<file path="src/rtl/if_stage.sv">
// -----------------------------------------------------------------------------
// if_stage
// Instruction-fetch stage of the 5-stage pipeline. Holds the fetch PC, presents
// it to instruction memory (zero-latency, combinational read) and registers the
// returned word into the single-entry IF/ID boundary. Also keeps saturating
// counts of cycles in which a stall or a flush was actually applied.
//
// Ports:
//   clk_i            system clock, rising-edge
//   rst_i            asynchronous active-high reset
//   start_i          run enable; low freezes PC and feeds bubbles
//   stall_i          load-use stall request (wins over flush_i)
//   flush_i          branch taken in ID: redirect PC, squash IF/ID
//   branch_target_i  redirect address, bits [1:0] forced to zero
//   imem_instr_i     instruction word for imem_addr_o, same cycle
//   imem_addr_o      instruction-memory byte address (= pc_o)
//   pc_o             current fetch PC
//   ifid_pc_o        PC of the instruction in IF/ID
//   ifid_instr_o     instruction in IF/ID
//   ifid_valid_o     IF/ID holds a real instruction (not a bubble)
//   stall_cnt_o      cycles in which a stall was applied (saturating)
//   flush_cnt_o      cycles in which a flush was applied (saturating)
// -----------------------------------------------------------------------------
module if_stage #(
  parameter logic [31:0] RESET_PC  = 32'h0000_0000,
  parameter logic [31:0] NOP_INSTR = 32'h0000_0013,
  parameter int          CNT_W     = 32
) (
  input  logic             clk_i,
  input  logic             rst_i,
  input  logic             start_i,
  input  logic             stall_i,
  input  logic             flush_i,
  input  logic [31:0]      branch_target_i,
  input  logic [31:0]      imem_instr_i,
  output logic [31:0]      imem_addr_o,
  output logic [31:0]      pc_o,
  output logic [31:0]      ifid_pc_o,
  output logic [31:0]      ifid_instr_o,
  output logic             ifid_valid_o,
  output logic [CNT_W-1:0] stall_cnt_o,
  output logic [CNT_W-1:0] flush_cnt_o
);

  localparam logic [CNT_W-1:0] CNT_MAX = {CNT_W{1'b1}};
  localparam logic [CNT_W-1:0] CNT_ONE = {{(CNT_W-1){1'b0}}, 1'b1};

  // Per-cycle action, decoded in priority order idle > stall > flush > run.
  typedef enum logic [1:0] {
    M_IDLE  = 2'd0,
    M_STALL = 2'd1,
    M_FLUSH = 2'd2,
    M_RUN   = 2'd3
  } mode_t;

  mode_t       mode;
  logic [31:0] pc_q;
  logic [31:0] pc_d;
  logic [31:0] target_aligned;
  logic [31:0] ifid_pc_q;
  logic [31:0] ifid_instr_q;
  logic        ifid_valid_q;
  logic [CNT_W-1:0] stall_cnt_q;
  logic [CNT_W-1:0] flush_cnt_q;

  // Masking keeps every target bit "used" while word-aligning the redirect.
  assign target_aligned = branch_target_i & 32'hFFFF_FFFC;

  always_comb begin
    mode = M_RUN;
    if (!start_i)      mode = M_IDLE;
    else if (stall_i)  mode = M_STALL;
    else if (flush_i)  mode = M_FLUSH;
  end

  always_comb begin
    pc_d = pc_q;
    case (mode)
      M_FLUSH: pc_d = target_aligned;
      M_RUN:   pc_d = pc_q + 32'd4;   // wraps modulo 2^32
      default: pc_d = pc_q;
    endcase
  end

  always_ff @(posedge clk_i or posedge rst_i) begin
    if (rst_i) begin
      pc_q <= RESET_PC;
    end else begin
      pc_q <= pc_d;
    end
  end

  // IF/ID boundary: a stall freezes it; every other non-run cycle loads a bubble
  // that still carries the current PC.
  always_ff @(posedge clk_i or posedge rst_i) begin
    if (rst_i) begin
      ifid_pc_q    <= 32'd0;
      ifid_instr_q <= NOP_INSTR;
      ifid_valid_q <= 1'b0;
    end else begin
      case (mode)
        M_STALL: begin
          ifid_pc_q    <= ifid_pc_q;
          ifid_instr_q <= ifid_instr_q;
          ifid_valid_q <= ifid_valid_q;
        end
        M_RUN: begin
          ifid_pc_q    <= pc_q;
          ifid_instr_q <= imem_instr_i;
          ifid_valid_q <= 1'b1;
        end
        default: begin
          ifid_pc_q    <= pc_q;
          ifid_instr_q <= NOP_INSTR;
          ifid_valid_q <= 1'b0;
        end
      endcase
    end
  end

  // Event counters: a flush masked by a stall is not counted, since the branch
  // is re-presented by decode once the stall clears.
  always_ff @(posedge clk_i or posedge rst_i) begin
    if (rst_i) begin
      stall_cnt_q <= '0;
      flush_cnt_q <= '0;
    end else begin
      if (mode == M_STALL && stall_cnt_q != CNT_MAX)
        stall_cnt_q <= stall_cnt_q + CNT_ONE;
      if (mode == M_FLUSH && flush_cnt_q != CNT_MAX)
        flush_cnt_q <= flush_cnt_q + CNT_ONE;
    end
  end

  assign pc_o         = pc_q;
  assign imem_addr_o  = pc_q;
  assign ifid_pc_o    = ifid_pc_q;
  assign ifid_instr_o = ifid_instr_q;
  assign ifid_valid_o = ifid_valid_q;
  assign stall_cnt_o  = stall_cnt_q;
  assign flush_cnt_o  = flush_cnt_q;

endmodule

</file>
<file path="config.mk">
export PLATFORM = ihp-sg13g2
export DESIGN_NAME = if_stage
export DESIGN_NICKNAME = d
export VERILOG_FILES = /design/src/rtl/if_stage.sv
export SDC_FILE = /design/constraint.sdc
export NUM_CORES = 1
export LEC_CHECK = 0
export ABC_CLOCK_PERIOD_IN_PS = 3800
export BUFFER_PORTS_ARGS = -buffer_cell sg13g2_buf_2
export CAP_MARGIN = 5
export CELL_PAD_IN_SITES_DETAIL_PLACEMENT = 1
export CELL_PAD_IN_SITES_GLOBAL_PLACEMENT = 1
export CORE_UTILIZATION = 30
export CTS_BUF_LIST = sg13g2_buf_16
export CTS_CLUSTER_DIAMETER = 40
export DETAILED_ROUTE_END_ITERATION = 6
export PLACE_DENSITY = 0.62
export SLEW_MARGIN = 15
export SYNTH_ARGS = -nofsm -noshare
export SYNTH_HDL_FRONTEND = slang
export SYNTH_SLANG_ARGS = --single-unit
</file>
<file path="constraint.sdc">
create_clock -name clk_i -period 3.8 [get_ports clk_i]
set_clock_uncertainty 0.05 [all_clocks]
set_input_delay 0.38 -clock clk_i [delete_from_list [all_inputs] [get_ports clk_i]]
set_output_delay 0.38 -clock clk_i [all_outputs]
set_load 0.02 [all_outputs]
</file>
# --- After elaboration in Yosys (flattened, before gate mapping) ---
# Cells that the tools add are included.
classes:
  reduce_logical: 3
  eq_ne: 5
  add_sub_neg: 3
  muxes: 6
ops:
  columns: ["operator", "count"]
  rows:
  - ["one-hot mux 32 bit (2 select lines)", 2]
  - ["adder 32 x 1 -> 32 bit, second input constant", 2]
  - ["!= test 32 bit, second input constant", 2]
  - ["adder 32 x 3 -> 32 bit, second input constant", 1]
  - ["== test 2 bit, second input constant", 2]
  - ["two-way mux 2 bit", 2]
  - ["== test 2 x 1 -> 1 bit, second input constant", 1]
  - ["logical AND 1 bit", 2]
  - ["one-hot mux 1 bit (2 select lines)", 1]
  - ["nonzero test 2 bit", 1]
  - ["two-way mux 1 bit", 1]
totals:
  reg_bits: 161
  out_inout_bits: 193
  word_cells: 23

# --- Longest topological paths before layout ---
# Gate-level depths: netlist (run 1).
depth:
  word_depth: 5
  ltp_mapped: 8
  mapped_depth_nobuf: 5

# --- Least setup slack after synthesis (run 1) ---
# No wires, ideal clock.
synth_path:
  path_kind: "input -> register"
  start: "input port flush_i"
  end: "register flush_cnt_q[30], in the netlist flush_cnt_o[30]"
  path_slack_ns: 2.291
  arrival_time_ns: 1.336
  path_buffers: 3
  cell_stages: 8
  required_time_ns: 3.628
  path_cell_list: "buf_2 nand3b_1 buf_2 or3_1 buf_2 nor3_1 and3_1 mux2_1"
synth_via:
  elab_chain_len: 5
synth_rtl:
  columns: ["item", "line_no", "text"]
  rows:
  - ["start, declared", "33", "input logic flush_i,"]
  - ["two-way mux 1 bit", "73", "else if (flush_i) mode = M_FLUSH;"]
  - ["two-way mux 2 bit", "72", "else if (stall_i) mode = M_STALL;"]
  - ["two-way mux 2 bit", "71", "if (!start_i) mode = M_IDLE;"]
  - ["== test 2 bit", "130", "if (mode == M_FLUSH && flush_cnt_q != CNT_MAX)"]
  - ["logical AND 1 bit", "130", null]
  - ["end signal, assigned", "131", "flush_cnt_q <= flush_cnt_q + CNT_ONE;"]
  - ["end, declared", "64", "logic [CNT_W-1:0] flush_cnt_q;"]
# No other way between the ends.
# A chain may end at the register's enable or synchronous reset.

# --- Worst setup path in the final report (run 1) ---
layout_path:
  start: "register pc_q[5], in the netlist imem_addr_o[5]"
  end: "register pc_q[27], in the netlist imem_addr_o[27]"
layout_via:
  elab_chain_len: 2
layout_rtl:
  columns: ["item", "line_no", "text"]
  rows:
  - ["start, declared", "57", "logic [31:0] pc_q;"]
  - ["start signal, assigned", "89", "pc_q <= pc_d;"]
  - ["adder 32 x 3 -> 32 bit", "80", "M_RUN: pc_d = pc_q + 32'd4;"]
  - ["one-hot mux 32 bit (2 select lines)", "78", "case (mode)"]
# No other way between the ends.

==> results of run 1 <==
==> metrics by stage <==
stage                     cell area [um2]  total power [mW]  util, %
after CTS                           18300              5.71     40.2
after floorplan                     13900              2.89        -
after detailed placement            16000              3.14     35.3
after global placement              16000              3.13     35.3
after global routing                18300              5.85     40.2
final                               18300              5.66     40.2
==> worst max-delay path: cells and delay by family (launching register included) <==
| kind | cells | cell delay (ns) |
|---|---|---|
| AND/OR/NAND/NOR | 4 | 1.11 |
| multiplexers | 1 | 0.19 |
| buffers and inverters | 1 | 0.23 |
| flip-flops | 1 | 0.25 |
==> metal layers <==
layer | up-vias | part of all wire (%) | track usage [%]
Metal2 | 3072 | 57 | 18.9
Metal3 | 26 | 43 | 11.8
Metal1 | 3393 | - | -
Metal5 | - | 0 | 0
Metal4 | 0 | 0.21 | 0
==> path summary, 6_finish.rpt <==
kind | slack [ns] | end | from
max reg2reg | 1.85 | imem_addr_o[27] | imem_addr_o[5]
min | 0.19 | ifid_instr_o[1] | imem_instr_i[1]
min reg2reg | 0.23 | ifid_pc_o[20] | ifid_pc_o[20]
min in group asynchronous | 0.46 | stall_cnt_o[4] | rst_i
max in group asynchronous | 2.37 | stall_cnt_o[18] | rst_i
max | 1.85 | imem_addr_o[27] | imem_addr_o[5]
==> synth_stat cells, types with 3 or more instances <==
cell type and count:
a21o_1 5, a21oi_1 39, a221oi_1 7, a22oi_1 41, and2_1 17, and3_1 16
and4_1 11, buf_1 71, buf_2 12, buf_4 3, dfrbpq_1 157, inv_1 48
mux2_1 33, nand2_1 42, nand2b_1 10, nand3_1 47, nand3b_1 4, nand4_1 35
nor2_1 35, nor2b_1 3, nor3_1 19, nor4_1 8, nor4_2 6, o21ai_1 34
or2_1 12, or3_1 3, or4_1 6, xnor2_1 32, xor2_1 11
==> state kept, by name (all words and copies together) (netlist names) <==
register and flops:
ifid_pc_o 30, stall_cnt_o 32, flush_cnt_o 32, ifid_valid_o 1, ifid_instr_o 32, imem_addr_o 30
==> layout by cell type, fill, tap and decap left out, types with 10 or more instances in the layout <==
master | Yosys | routed
nand4_1 | 35 | 35
buf_2 | 12 | 253
nand2_1 | 42 | 42
nor3_1 | 19 | 19
dfrbpq_1 | 157 | 157
inv_1 | 48 | 51
xor2_1 | 11 | 11
a21oi_1 | 39 | 39
mux2_1 | 33 | 33
nand2b_1 | 10 | 10
xnor2_1 | 32 | 32
nor2_1 | 35 | 35
buf_1 | 71 | 74
or2_1 | 12 | 12
nand3_1 | 47 | 47
buf_16 | 0 | 49
and4_1 | 11 | 11
and2_1 | 17 | 17
a22oi_1 | 41 | 41
o21ai_1 | 34 | 34
and3_1 | 16 | 16
==> cells by family (layout without fill, tap and decap cells) <==
logic type / after synthesis / after routing / synth area share [%]
simple gates: 276 / 276 / 19.6
flops: 157 / 157 / 55.5
buf+inv: 135 / 427 / 6.88
compound gates: 126 / 126 / 9.18
xor+xnor: 43 / 43 / 4.50
mux: 33 / 33 / 4.32
other cells: 1 / 6 / 0.0524
==> power by group through the flow <==
stage	Clock, mW	Combinational (mW)	Sequential (mW)
detailed placement	0	0.577	2.56
floorplan	0	0.249	2.64
global placement	0	0.570	2.56
finish	2.55	0.569	2.55
CTS	2.59	0.579	2.55
global route	2.67	0.619	2.57
==> layout make-up <==
cell class	instances	area, um2	share of cell area, %
inverter	48	261	1.43
clock inverter	3	16.3	0.0894
multi-input combinational	478	5210	28.5
timing repair buffer	327	2830	15.5
clock buffer	49	2220	12.2
sequential	157	7690	42.1
tie	6	43.5	0.238
==> impl_summary.txt, run 1 <==
----------------------------------------------------
[Setup path]
  Kind of critical path ... reg -> reg
  Peak per-stage delay on the critical path ... 0.39 ns
  Critical Path Sink Type ... flip-flop
  Data required time at the worst endpoint ... 3.91 ns
  Ordered list of cells on the worst path ... nand4_1, nor4_2, buf_1, nand3_1, nor2_1, mux2_1
  Slowest stage cell, crit path ... nand4_1
  Signal arrival time at the worst endpoint ... 2.07 ns
  Cell depth of the worst flop-to-flop path ... 6
  Critical Path Source Type ... flip-flop
  Largest driver fanout on the critical path ... 8

[CTS]
  Hold-fix buffer count after cts ... 0
  Number of buffers on the longest clock path ... 3
  Sink Count ... 157
  Root buffer cell ... buf_16
  Number of buffers created by CTS ... 49
  # Post-CTS Setup Buffers ... 0
  Clock input transition at the sequential cells of the worst setup and hold paths ... 0.02 ns
  Insertion delay to the later sink of the worst-skew pair ... 0.29 ns
  Number of gates resized after cts ... 0
  Number of levels the H-tree was split into ... 5
  TritonCTS clock tree ... built

[Cells and area]
  Filler Cells Inserted ... 3083
  # diodes ... 0
  Fraction of final layout cells sized beyond drive strength 1 ... 29.0%
  Net count of the finished layout ... 1136
  Relative area change from synthesis to final layout ... 31.9%
  Finished Layout Cells ... 1068

[Global route]
  Vias in the first global route ... 7118
  First-pass GRT wire length ... 53.4 mm
  Initial antenna violation count ... 0
  Global route total overflow ... 0
  Overall track demand over capacity in global routing ... 7.50%
  Largest net degree at the start of global routing ... 17

[Power]
  Power dissipated by switching net loads ... 1.14 mW
  Switch share ... 20.0%
  Internal power consumption ... 4.53 mW
  Combinational power share ... 10.0%
  VDD IR max ... 3920 uV
  Relative contribution of sequential cells to total power ... 44.9%
  LEAKAGE ... 1740 nW
  Power density relative to cell area ... 310 nW/um2
  Proportion of power drawn by the clock network ... 45.0%

[Floorplan]
  Die area ... 62500 um2
  Io pins ... 262
  Tap cell count ... 0
  Core region area ... 45400 um2
  Horizontal die dimension ... 250 um
  Standard-cell rows ... 56
  Initial Util ... 30.5%
  Height of the die ... 250 um

[Placed design]
  Placed insts ... 1016
  Port bufs ... 253
  Weighted congestion at the end of routability-driven global placement ... 0.533
  Worst slack at placement ... 1.81 ns
  DP HPWL ... 27.9 mm

[Timing]
  Setup Total Neg Slack ... 0 ns
  Setup-failing EPs final ... 0
  Worst-Margin Slew ... 0.429 ns
  Relative slew margins ... 82.9%
  Max-fanout violation count ... 1
  Fin. Hold Viols ... 0
  Portion of the clock cycle consumed by the worst path in the final layout ... 51.4%
  Post-layout minimum cycle time ... 1.95 ns
  Least setup slack across all paths after layout ... 1.85 ns
  Count of pins over their slew limit ... 0
  RSZ-0062 raised after global routing ... no
  Final hold slack ... 0.190 ns
  F_max ... 0.512 GHz

[Synthesis]
  Unique masters post-synth ... 33
  Mean cell area of the mapped netlist ... 18.0 um2
  Area share of the largest cell type after synthesis ... 55.5%
  Number of synthesized register bits ... 157
  Sequential cell area fraction in the yosys report ... 55.5%
  Largest area contributor in the netlist ... dfrbpq_1
  Instance count of the mapped netlist ... 771
  Count of yosys warnings during synthesis ... 1
  Post-Synthesis Cell Area ... 13900 um2
  Main synth FF type ... dfrbpq_1
  Top post-synthesis cells by area ... dfrbpq_1 56%, mux2_1 4.3%, buf_1 3.7%, xnor2_1 3.4%, a22oi_1 3.2%

[Worst hold path]
  Cell depth of the worst min-delay path ... 2
  Class of the worst hold path ... in -> reg

[Drt]
  Vias after detailed routing ... 6491
  Final wirelength ... 35.8 mm
  Antenna Nets Post-Route ... 0
  Post-detailed-route DRC marker count ... 0
  Average detailed-routed wire length per instance ... 33.6 um
  Length of routed Metal4 wiring ... 74 um
  Drt pass-1 iters ... 4
  DRT Metal2 WL ... 20.3 mm
  Routed vias/inst ... 6.08
  Detailed-routed wire length on Metal3 ... 15.4 mm
  First DRT Iteration DRCs ... 226

[Run status]
  Result of the run ... complete, but fails checks
  Failing checks ... fanout limit

[Run]
  Count of max-cap constraint violations ... 0

----------------------------------------------------
Note: power is estimated with default switching activity, not from simulation.
==> inputs of run 2 (changes only) <==
Settings changed: ABC_CLOCK_PERIOD_IN_PS 3800 to 1700, PLACE_DENSITY 0.62 to 0.64.
Clock period 3.8 ns to 1.7 ns, I/O delays scaled along.
==> run 2 against run 1 <==
Effect of this change: the run still ends with fanout limit unresolved; routed wire length up 4.7%; worst hold slack worse by 0.15 ns; setup slack worse by 1.7 ns; sequential cell count unchanged.
==> impl_summary.txt, run 2 (synthesis gave the netlist of run 1 again) <==
----------------------------------------------------
[Placed design]
  Worst slack at placement ... 0.0906 ns
  Port bufs ... 253
  DP HPWL ... 28.5 mm
  Weighted congestion at the end of routability-driven global placement ... 0.550
  Placed Instance Area ... 16400 um2

[Drt]
  First DRT Iteration DRCs ... 310
  Routed vias/inst ... 5.98
  Final wirelength ... 37.5 mm
  Post-detailed-route DRC marker count ... 0
  Average detailed-routed wire length per instance ... 32.5 um
  DRT Metal2 WL ... 21.4 mm
  Drt pass-1 iters ... 4
  Length of routed Metal4 wiring ... 339 um
  Antenna Nets Post-Route ... 0
  Detailed-routed wire length on Metal3 ... 15.8 mm
  Vias after detailed routing ... 6899

[Global route]
  Overall track demand over capacity in global routing ... 7.85%
  Largest net degree at the start of global routing ... 17
  Global route total overflow ... 0
  First-pass GRT wire length ... 56.1 mm
  Initial antenna violation count ... 0
  Vias in the first global route ... 7487

[Floorplan]
  Tap cell count ... 0
  Horizontal die dimension ... 250 um
  Die area ... 62500 um2
  Standard-cell rows ... 56
  Height of the die ... 250 um
  Core region area ... 45400 um2
  Initial Util ... 30.5%
  Io pins ... 262

[CTS]
  Insertion delay to the later sink of the worst-skew pair ... 0.29 ns
  Number of levels the H-tree was split into ... 5
  Sink Count ... 157
  Number of buffers on the longest clock path ... 3
  Number of buffers created by CTS ... 49
  Root buffer cell ... buf_16
  Clock input transition at the sequential cells of the worst setup and hold paths ... 0.02 ns
  TritonCTS clock tree ... built
  Number of gates resized after cts ... 0

[Timing]
  F_max ... 0.649 GHz
  Post-layout minimum cycle time ... 1.54 ns
  Least setup slack across all paths after layout ... 0.159 ns
  Fin. Hold Viols ... 0
  Max-fanout violation count ... 1
  Relative slew margins ... 83.9%
  Count of pins over their slew limit ... 0
  Worst-Margin Slew ... 0.404 ns
  RSZ-0062 raised after global routing ... no
  Setup-failing EPs final ... 0
  Portion of the clock cycle consumed by the worst path in the final layout ... 90.7%
  Setup Total Neg Slack ... 0 ns

[Run status]
  Result of the run ... complete, but fails checks
  Failing checks ... fanout limit

[Power]
  Switch share ... 20.1%
  Combinational power share ... 10.8%
  Proportion of power drawn by the clock network ... 44.7%
  Power dissipated by switching net loads ... 2.57 mW
  VDD IR max ... 6640 uV
  Internal power consumption ... 10.2 mW
  Power density relative to cell area ... 659 nW/um2
  LEAKAGE ... 1680 nW
  Relative contribution of sequential cells to total power ... 44.5%

[Cells and area]
  Most common cell after layout, fill and taps aside ... buf_2
  Multi-input combinational cell area ... 5210 um2
  Filler Cells Inserted ... 3057
  Sequential standard cell area ... 7690 um2
  Leading cell types in the layout, fill and taps excluded ... 260 x buf_2, 157 x dfrbpq_1, 103 x buf_1
  # diodes ... 0
  Final std cell area, no fill ... 19400 um2
  Relative area change from synthesis to final layout ... 39.9%
  Fraction of final layout cells sized beyond drive strength 1 ... 27.9%
  Net count of the finished layout ... 1221

[Setup path]
  Kind of critical path ... reg -> reg
  Data required time at the worst endpoint ... 1.81 ns
  Largest driver fanout on the critical path ... 6
  Critical Path Sink Type ... flip-flop
  Signal arrival time at the worst endpoint ... 1.65 ns
  Critical Path Source Type ... flip-flop
  Cell depth of the worst flop-to-flop path ... 6

[Worst hold path]
  Cell depth of the worst min-delay path ... 3
  Class of the worst hold path ... in -> reg

[Run]
  Count of max-cap constraint violations ... 0

----------------------------------------------------
==> run 2: cell count changes in the layout (fill, tap and decap cells not counted), sizes merged <==
cell         previous run  this run
buf                   376       416
dlygate4sd3             0        45
==> run 2: power by group through the flow <==
stage	Combinational, mW	Clock [mW]	Sequential (mW)
after floorplan	0.557	0	5.86
after global placement	1.31	0	5.70
after detailed placement	1.32	0	5.71
after CTS	1.40	5.78	5.68
after global routing	1.50	5.94	5.72
final	1.38	5.71	5.68
==> run 2: final cells by class <==
type / instances / area share, %
clock buffer: 49 / 11.5
clock inverter: 3 / 0.0843
inverter: 48 / 1.38
multi-input combinational: 478 / 26.9
sequential: 157 / 39.7
tie: 6 / 0.225
timing repair buffer: 412 / 20.3
==> run 2: what timing repair did <==
action                                  4_1_cts  5_1_grt
endpoints found under the setup margin        0        7
hold buffers                                 45        0
setup buffers                                 0        4
hold endpoints to repair                     45        0
==> run 2: final timing paths <==
kind,start,slack (ns),end
setup / recovery,stall_cnt_o[2],0.16,stall_cnt_o[20]
hold / removal,branch_target_i[17],0.04,imem_addr_o[17]
setup reg to reg,stall_cnt_o[2],0.16,stall_cnt_o[20]
hold reg to reg,ifid_instr_o[1],0.23,ifid_instr_o[1]
max in group asynchronous,rst_i,0.90,ifid_instr_o[29]
min in group asynchronous,rst_i,0.07,stall_cnt_o[12]
==> run 2: stage by stage <==
step	std cells	util, %	power, mW	hold WS, ns
after floorplan	776	-	6.42	0.201
after global placement	1052	36.1	7.01	0.224
after detailed placement	1052	36.1	7.03	0.228
after CTS	1149	42.6	12.9	0.00300
after global routing	1153	42.7	13.2	0.00593
final	1153	42.7	12.8	0.0388
==> run 2: worst max-delay path, cell delays in order (launching register included) <==
cell and delay (ns):
dfrbpq_1 0.22, and4_1 0.24, nand4_1 0.30, buf_1 0.13
nor2_1 0.15, and4_1 0.22, xor2_1 0.10
==> run 2: per-layer routing <==
metal | track usage [%] | vias to the layer above | share of wire, %
Metal1 | - | 3571 | -
Metal2 | 20.3 | 3252 | 57
Metal3 | 11.9 | 71 | 42
Metal4 | 0 | 5 | 0.90
Metal5 | 0 | - | 0.064
==> inputs of run 3 (changes only) <==
Settings changed: ABC_CLOCK_PERIOD_IN_PS 1700 to 1300.
Clock period 1.7 ns to 1.3 ns, I/O delays scaled along.
==> run 3 against run 2 <==
Effect of this change: the flow finishes with violations (fanout limit, setup timing); first-iteration DRC count grew 12%; core utilization increased by 3.7 points; highest routed layer unchanged; sequential cell count is the same.
==> impl_summary.txt, run 3 (synthesis gave the netlist of run 1 again) <==
----------------------------------------------------
[Cells and area]
  Most common cell after layout, fill and taps aside ... buf_2
  Finished Layout Cells ... 1315
  Relative area change from synthesis to final layout ... 51.9%
  # diodes ... 0
  Final std cell area, no fill ... 21000 um2
  Leading cell types in the layout, fill and taps excluded ... 281 x buf_2, 218 x buf_1, 125 x dfrbpq_1
  Fraction of final layout cells sized beyond drive strength 1 ... 31.8%
  Net count of the finished layout ... 1377

[Global route]
  Global route total overflow ... 0
  Largest net degree at the start of global routing ... 17
  Initial antenna violation count ... 0
  Overall track demand over capacity in global routing ... 8.17%
  Vias in the first global route ... 7895
  First-pass GRT wire length ... 58.3 mm

[Timing]
  Setup Total Neg Slack ... -0.0499 ns
  Post-layout minimum cycle time ... 1.32 ns
  Setup-failing EPs final ... 6
  RSZ-0062 raised after global routing ... yes
  Worst-Margin Slew ... 0.258 ns
  Portion of the clock cycle consumed by the worst path in the final layout ... 101%
  Relative slew margins ... 89.7%
  Fin. Hold Viols ... 0
  F_max ... 0.759 GHz
  Count of pins over their slew limit ... 0
  Max-fanout violation count ... 1
  Least setup slack across all paths after layout ... -0.0183 ns

[Setup path]
  Ordered list of cells on the worst path ... nand4_1, nor4_2, buf_8, buf_8, nand4_1, or4_1, nand3_1
  Peak per-stage delay on the critical path ... 0.21 ns
  Slowest stage cell, crit path ... or4_1
  Critical Path Sink Type ... flip-flop
  Critical Path Source Type ... flip-flop
  Data required time at the worst endpoint ... 1.42 ns
  Kind of critical path ... reg -> reg
  Largest driver fanout on the critical path ... 7
  Signal arrival time at the worst endpoint ... 1.44 ns

[Power]
  Power density relative to cell area ... 804 nW/um2
  Total design power ... 16.9 mW
  VDD IR max ... 5210 uV
  LEAKAGE ... 1570 nW

[Drt]
  Routed vias/inst ... 5.62
  Drt pass-1 iters ... 4
  DRT Metal2 WL ... 23.2 mm
  First DRT Iteration DRCs ... 346
  Final wirelength ... 39.9 mm
  Length of routed Metal4 wiring ... 561 um
  Average detailed-routed wire length per instance ... 30.3 um
  Antenna Nets Post-Route ... 0
  Post-detailed-route DRC marker count ... 0
  Vias after detailed routing ... 7389
  Detailed-routed wire length on Metal3 ... 16.0 mm

[Worst hold path]
  Class of the worst hold path ... in -> reg

[Run]
  Count of max-cap constraint violations ... 0

[Floorplan]
  Core region area ... 45400 um2
  Die area ... 62500 um2
  Standard-cell rows ... 56
  Initial Util ... 30.5%
  Tap cell count ... 0
  Horizontal die dimension ... 250 um
  Height of the die ... 250 um
  Io pins ... 262

[Placed design]
  Weighted congestion at the end of routability-driven global placement ... 0.515
  DP HPWL ... 30.0 mm
  Placed Instance Area ... 17300 um2
  Placed insts ... 1156
  Port bufs ... 253

[Run status]
  Result of the run ... complete, but fails checks
  Failing checks ... fanout limit, setup timing

[CTS]
  Number of buffers created by CTS ... 49
  Root buffer cell ... buf_16
  Number of buffers on the longest clock path ... 3
  Clock input transition at the sequential cells of the worst setup and hold paths ... 0.02 ns
  Number of levels the H-tree was split into ... 5
  Sink Count ... 157
  Insertion delay to the later sink of the worst-skew pair ... 0.29 ns
  TritonCTS clock tree ... built

----------------------------------------------------
==> run 3: changes by cell type in the layout (fill, tap and decap cells not counted), moves of 4 or more <==
cell	delta
buf_8	+12
nand2_2	+6
buf_2	+21
dlygate4sd3_1	+4
nor4_1	-5
buf_4	+4
buf_1	+115
nor3_1	-5
dfrbpq_2	+32
nor4_2	+5
dfrbpq_1	-32
nor3_2	+5
nand2_1	-6
inv_1	+6
==> run 3: worst paths after layout <==
check	slack, ns	end	cells after the start	from
min reg2reg	0.23	ifid_pc_o[27]	2	ifid_pc_o[27]
min in group asynchronous	0.05	stall_cnt_o[13]	2	rst_i
max	-0.02	imem_addr_o[23]	7	imem_addr_o[12]
max in group asynchronous	0.69	ifid_instr_o[10]	5	rst_i
max reg2reg	-0.02	imem_addr_o[23]	7	imem_addr_o[12]
min	0.03	imem_addr_o[25]	3	branch_target_i[25]
==> run 3: critical path, delay by kind of cell, from the launching register on <==
family                 cells  cell delay, ns
buffers and inverters      2            0.21
flip-flops                 1            0.18
AND/OR/NAND/NOR            5            0.76
==> run 3: cell type report <==
class	instances	area, um2
multi-input cells	478	5350
tie cells	6	43.5
repair buffers	568	5370
flip-flops and latches	157	7750
clock buffers	49	2220
clock inverters	9	49.0
fillers	3068	24400
inverters	48	267
==> run 3: what timing repair did <==
item / CTS / global route
hold endpoints to repair: 49 / 0
pin swaps: 18 / 46
cloned: 0 / 0
setup buffers: 20 / 33
resized for setup: 13 / 37
endpoints found under the setup margin: 26 / 67
hold buffers: 49 / 0
==> run 3: per-stage QoR <==
stage          utilization (%)  hold slack [ns]  worst slack [ns]
2_1_floorplan                -            0.161           -0.0770
3_3_place_gp              38.2            0.223           -0.0562
3_5_place_dp              38.2            0.227           -0.0951
4_1_cts                   45.4          0.00200           -0.0481
5_1_grt                   46.3          0.00216            -0.117
6_report                  46.3           0.0294           -0.0183
==> run 3: metal layers <==
layer	GRT usage [%]	vias to the layer above	part of all wire [%]
Metal4	0.0487	6	1.4
Metal5	0	-	0.093
Metal2	21.5	3405	58
Metal1	-	3879	-
Metal3	12.0	99	40
==> run 3: report_power, final <==
part	internal, mW	total [mW]	switching, mW
Sequential	7.15	7.33	0.176
Clock	5.47	7.49	2.02
Combinational	0.850	2.11	1.26
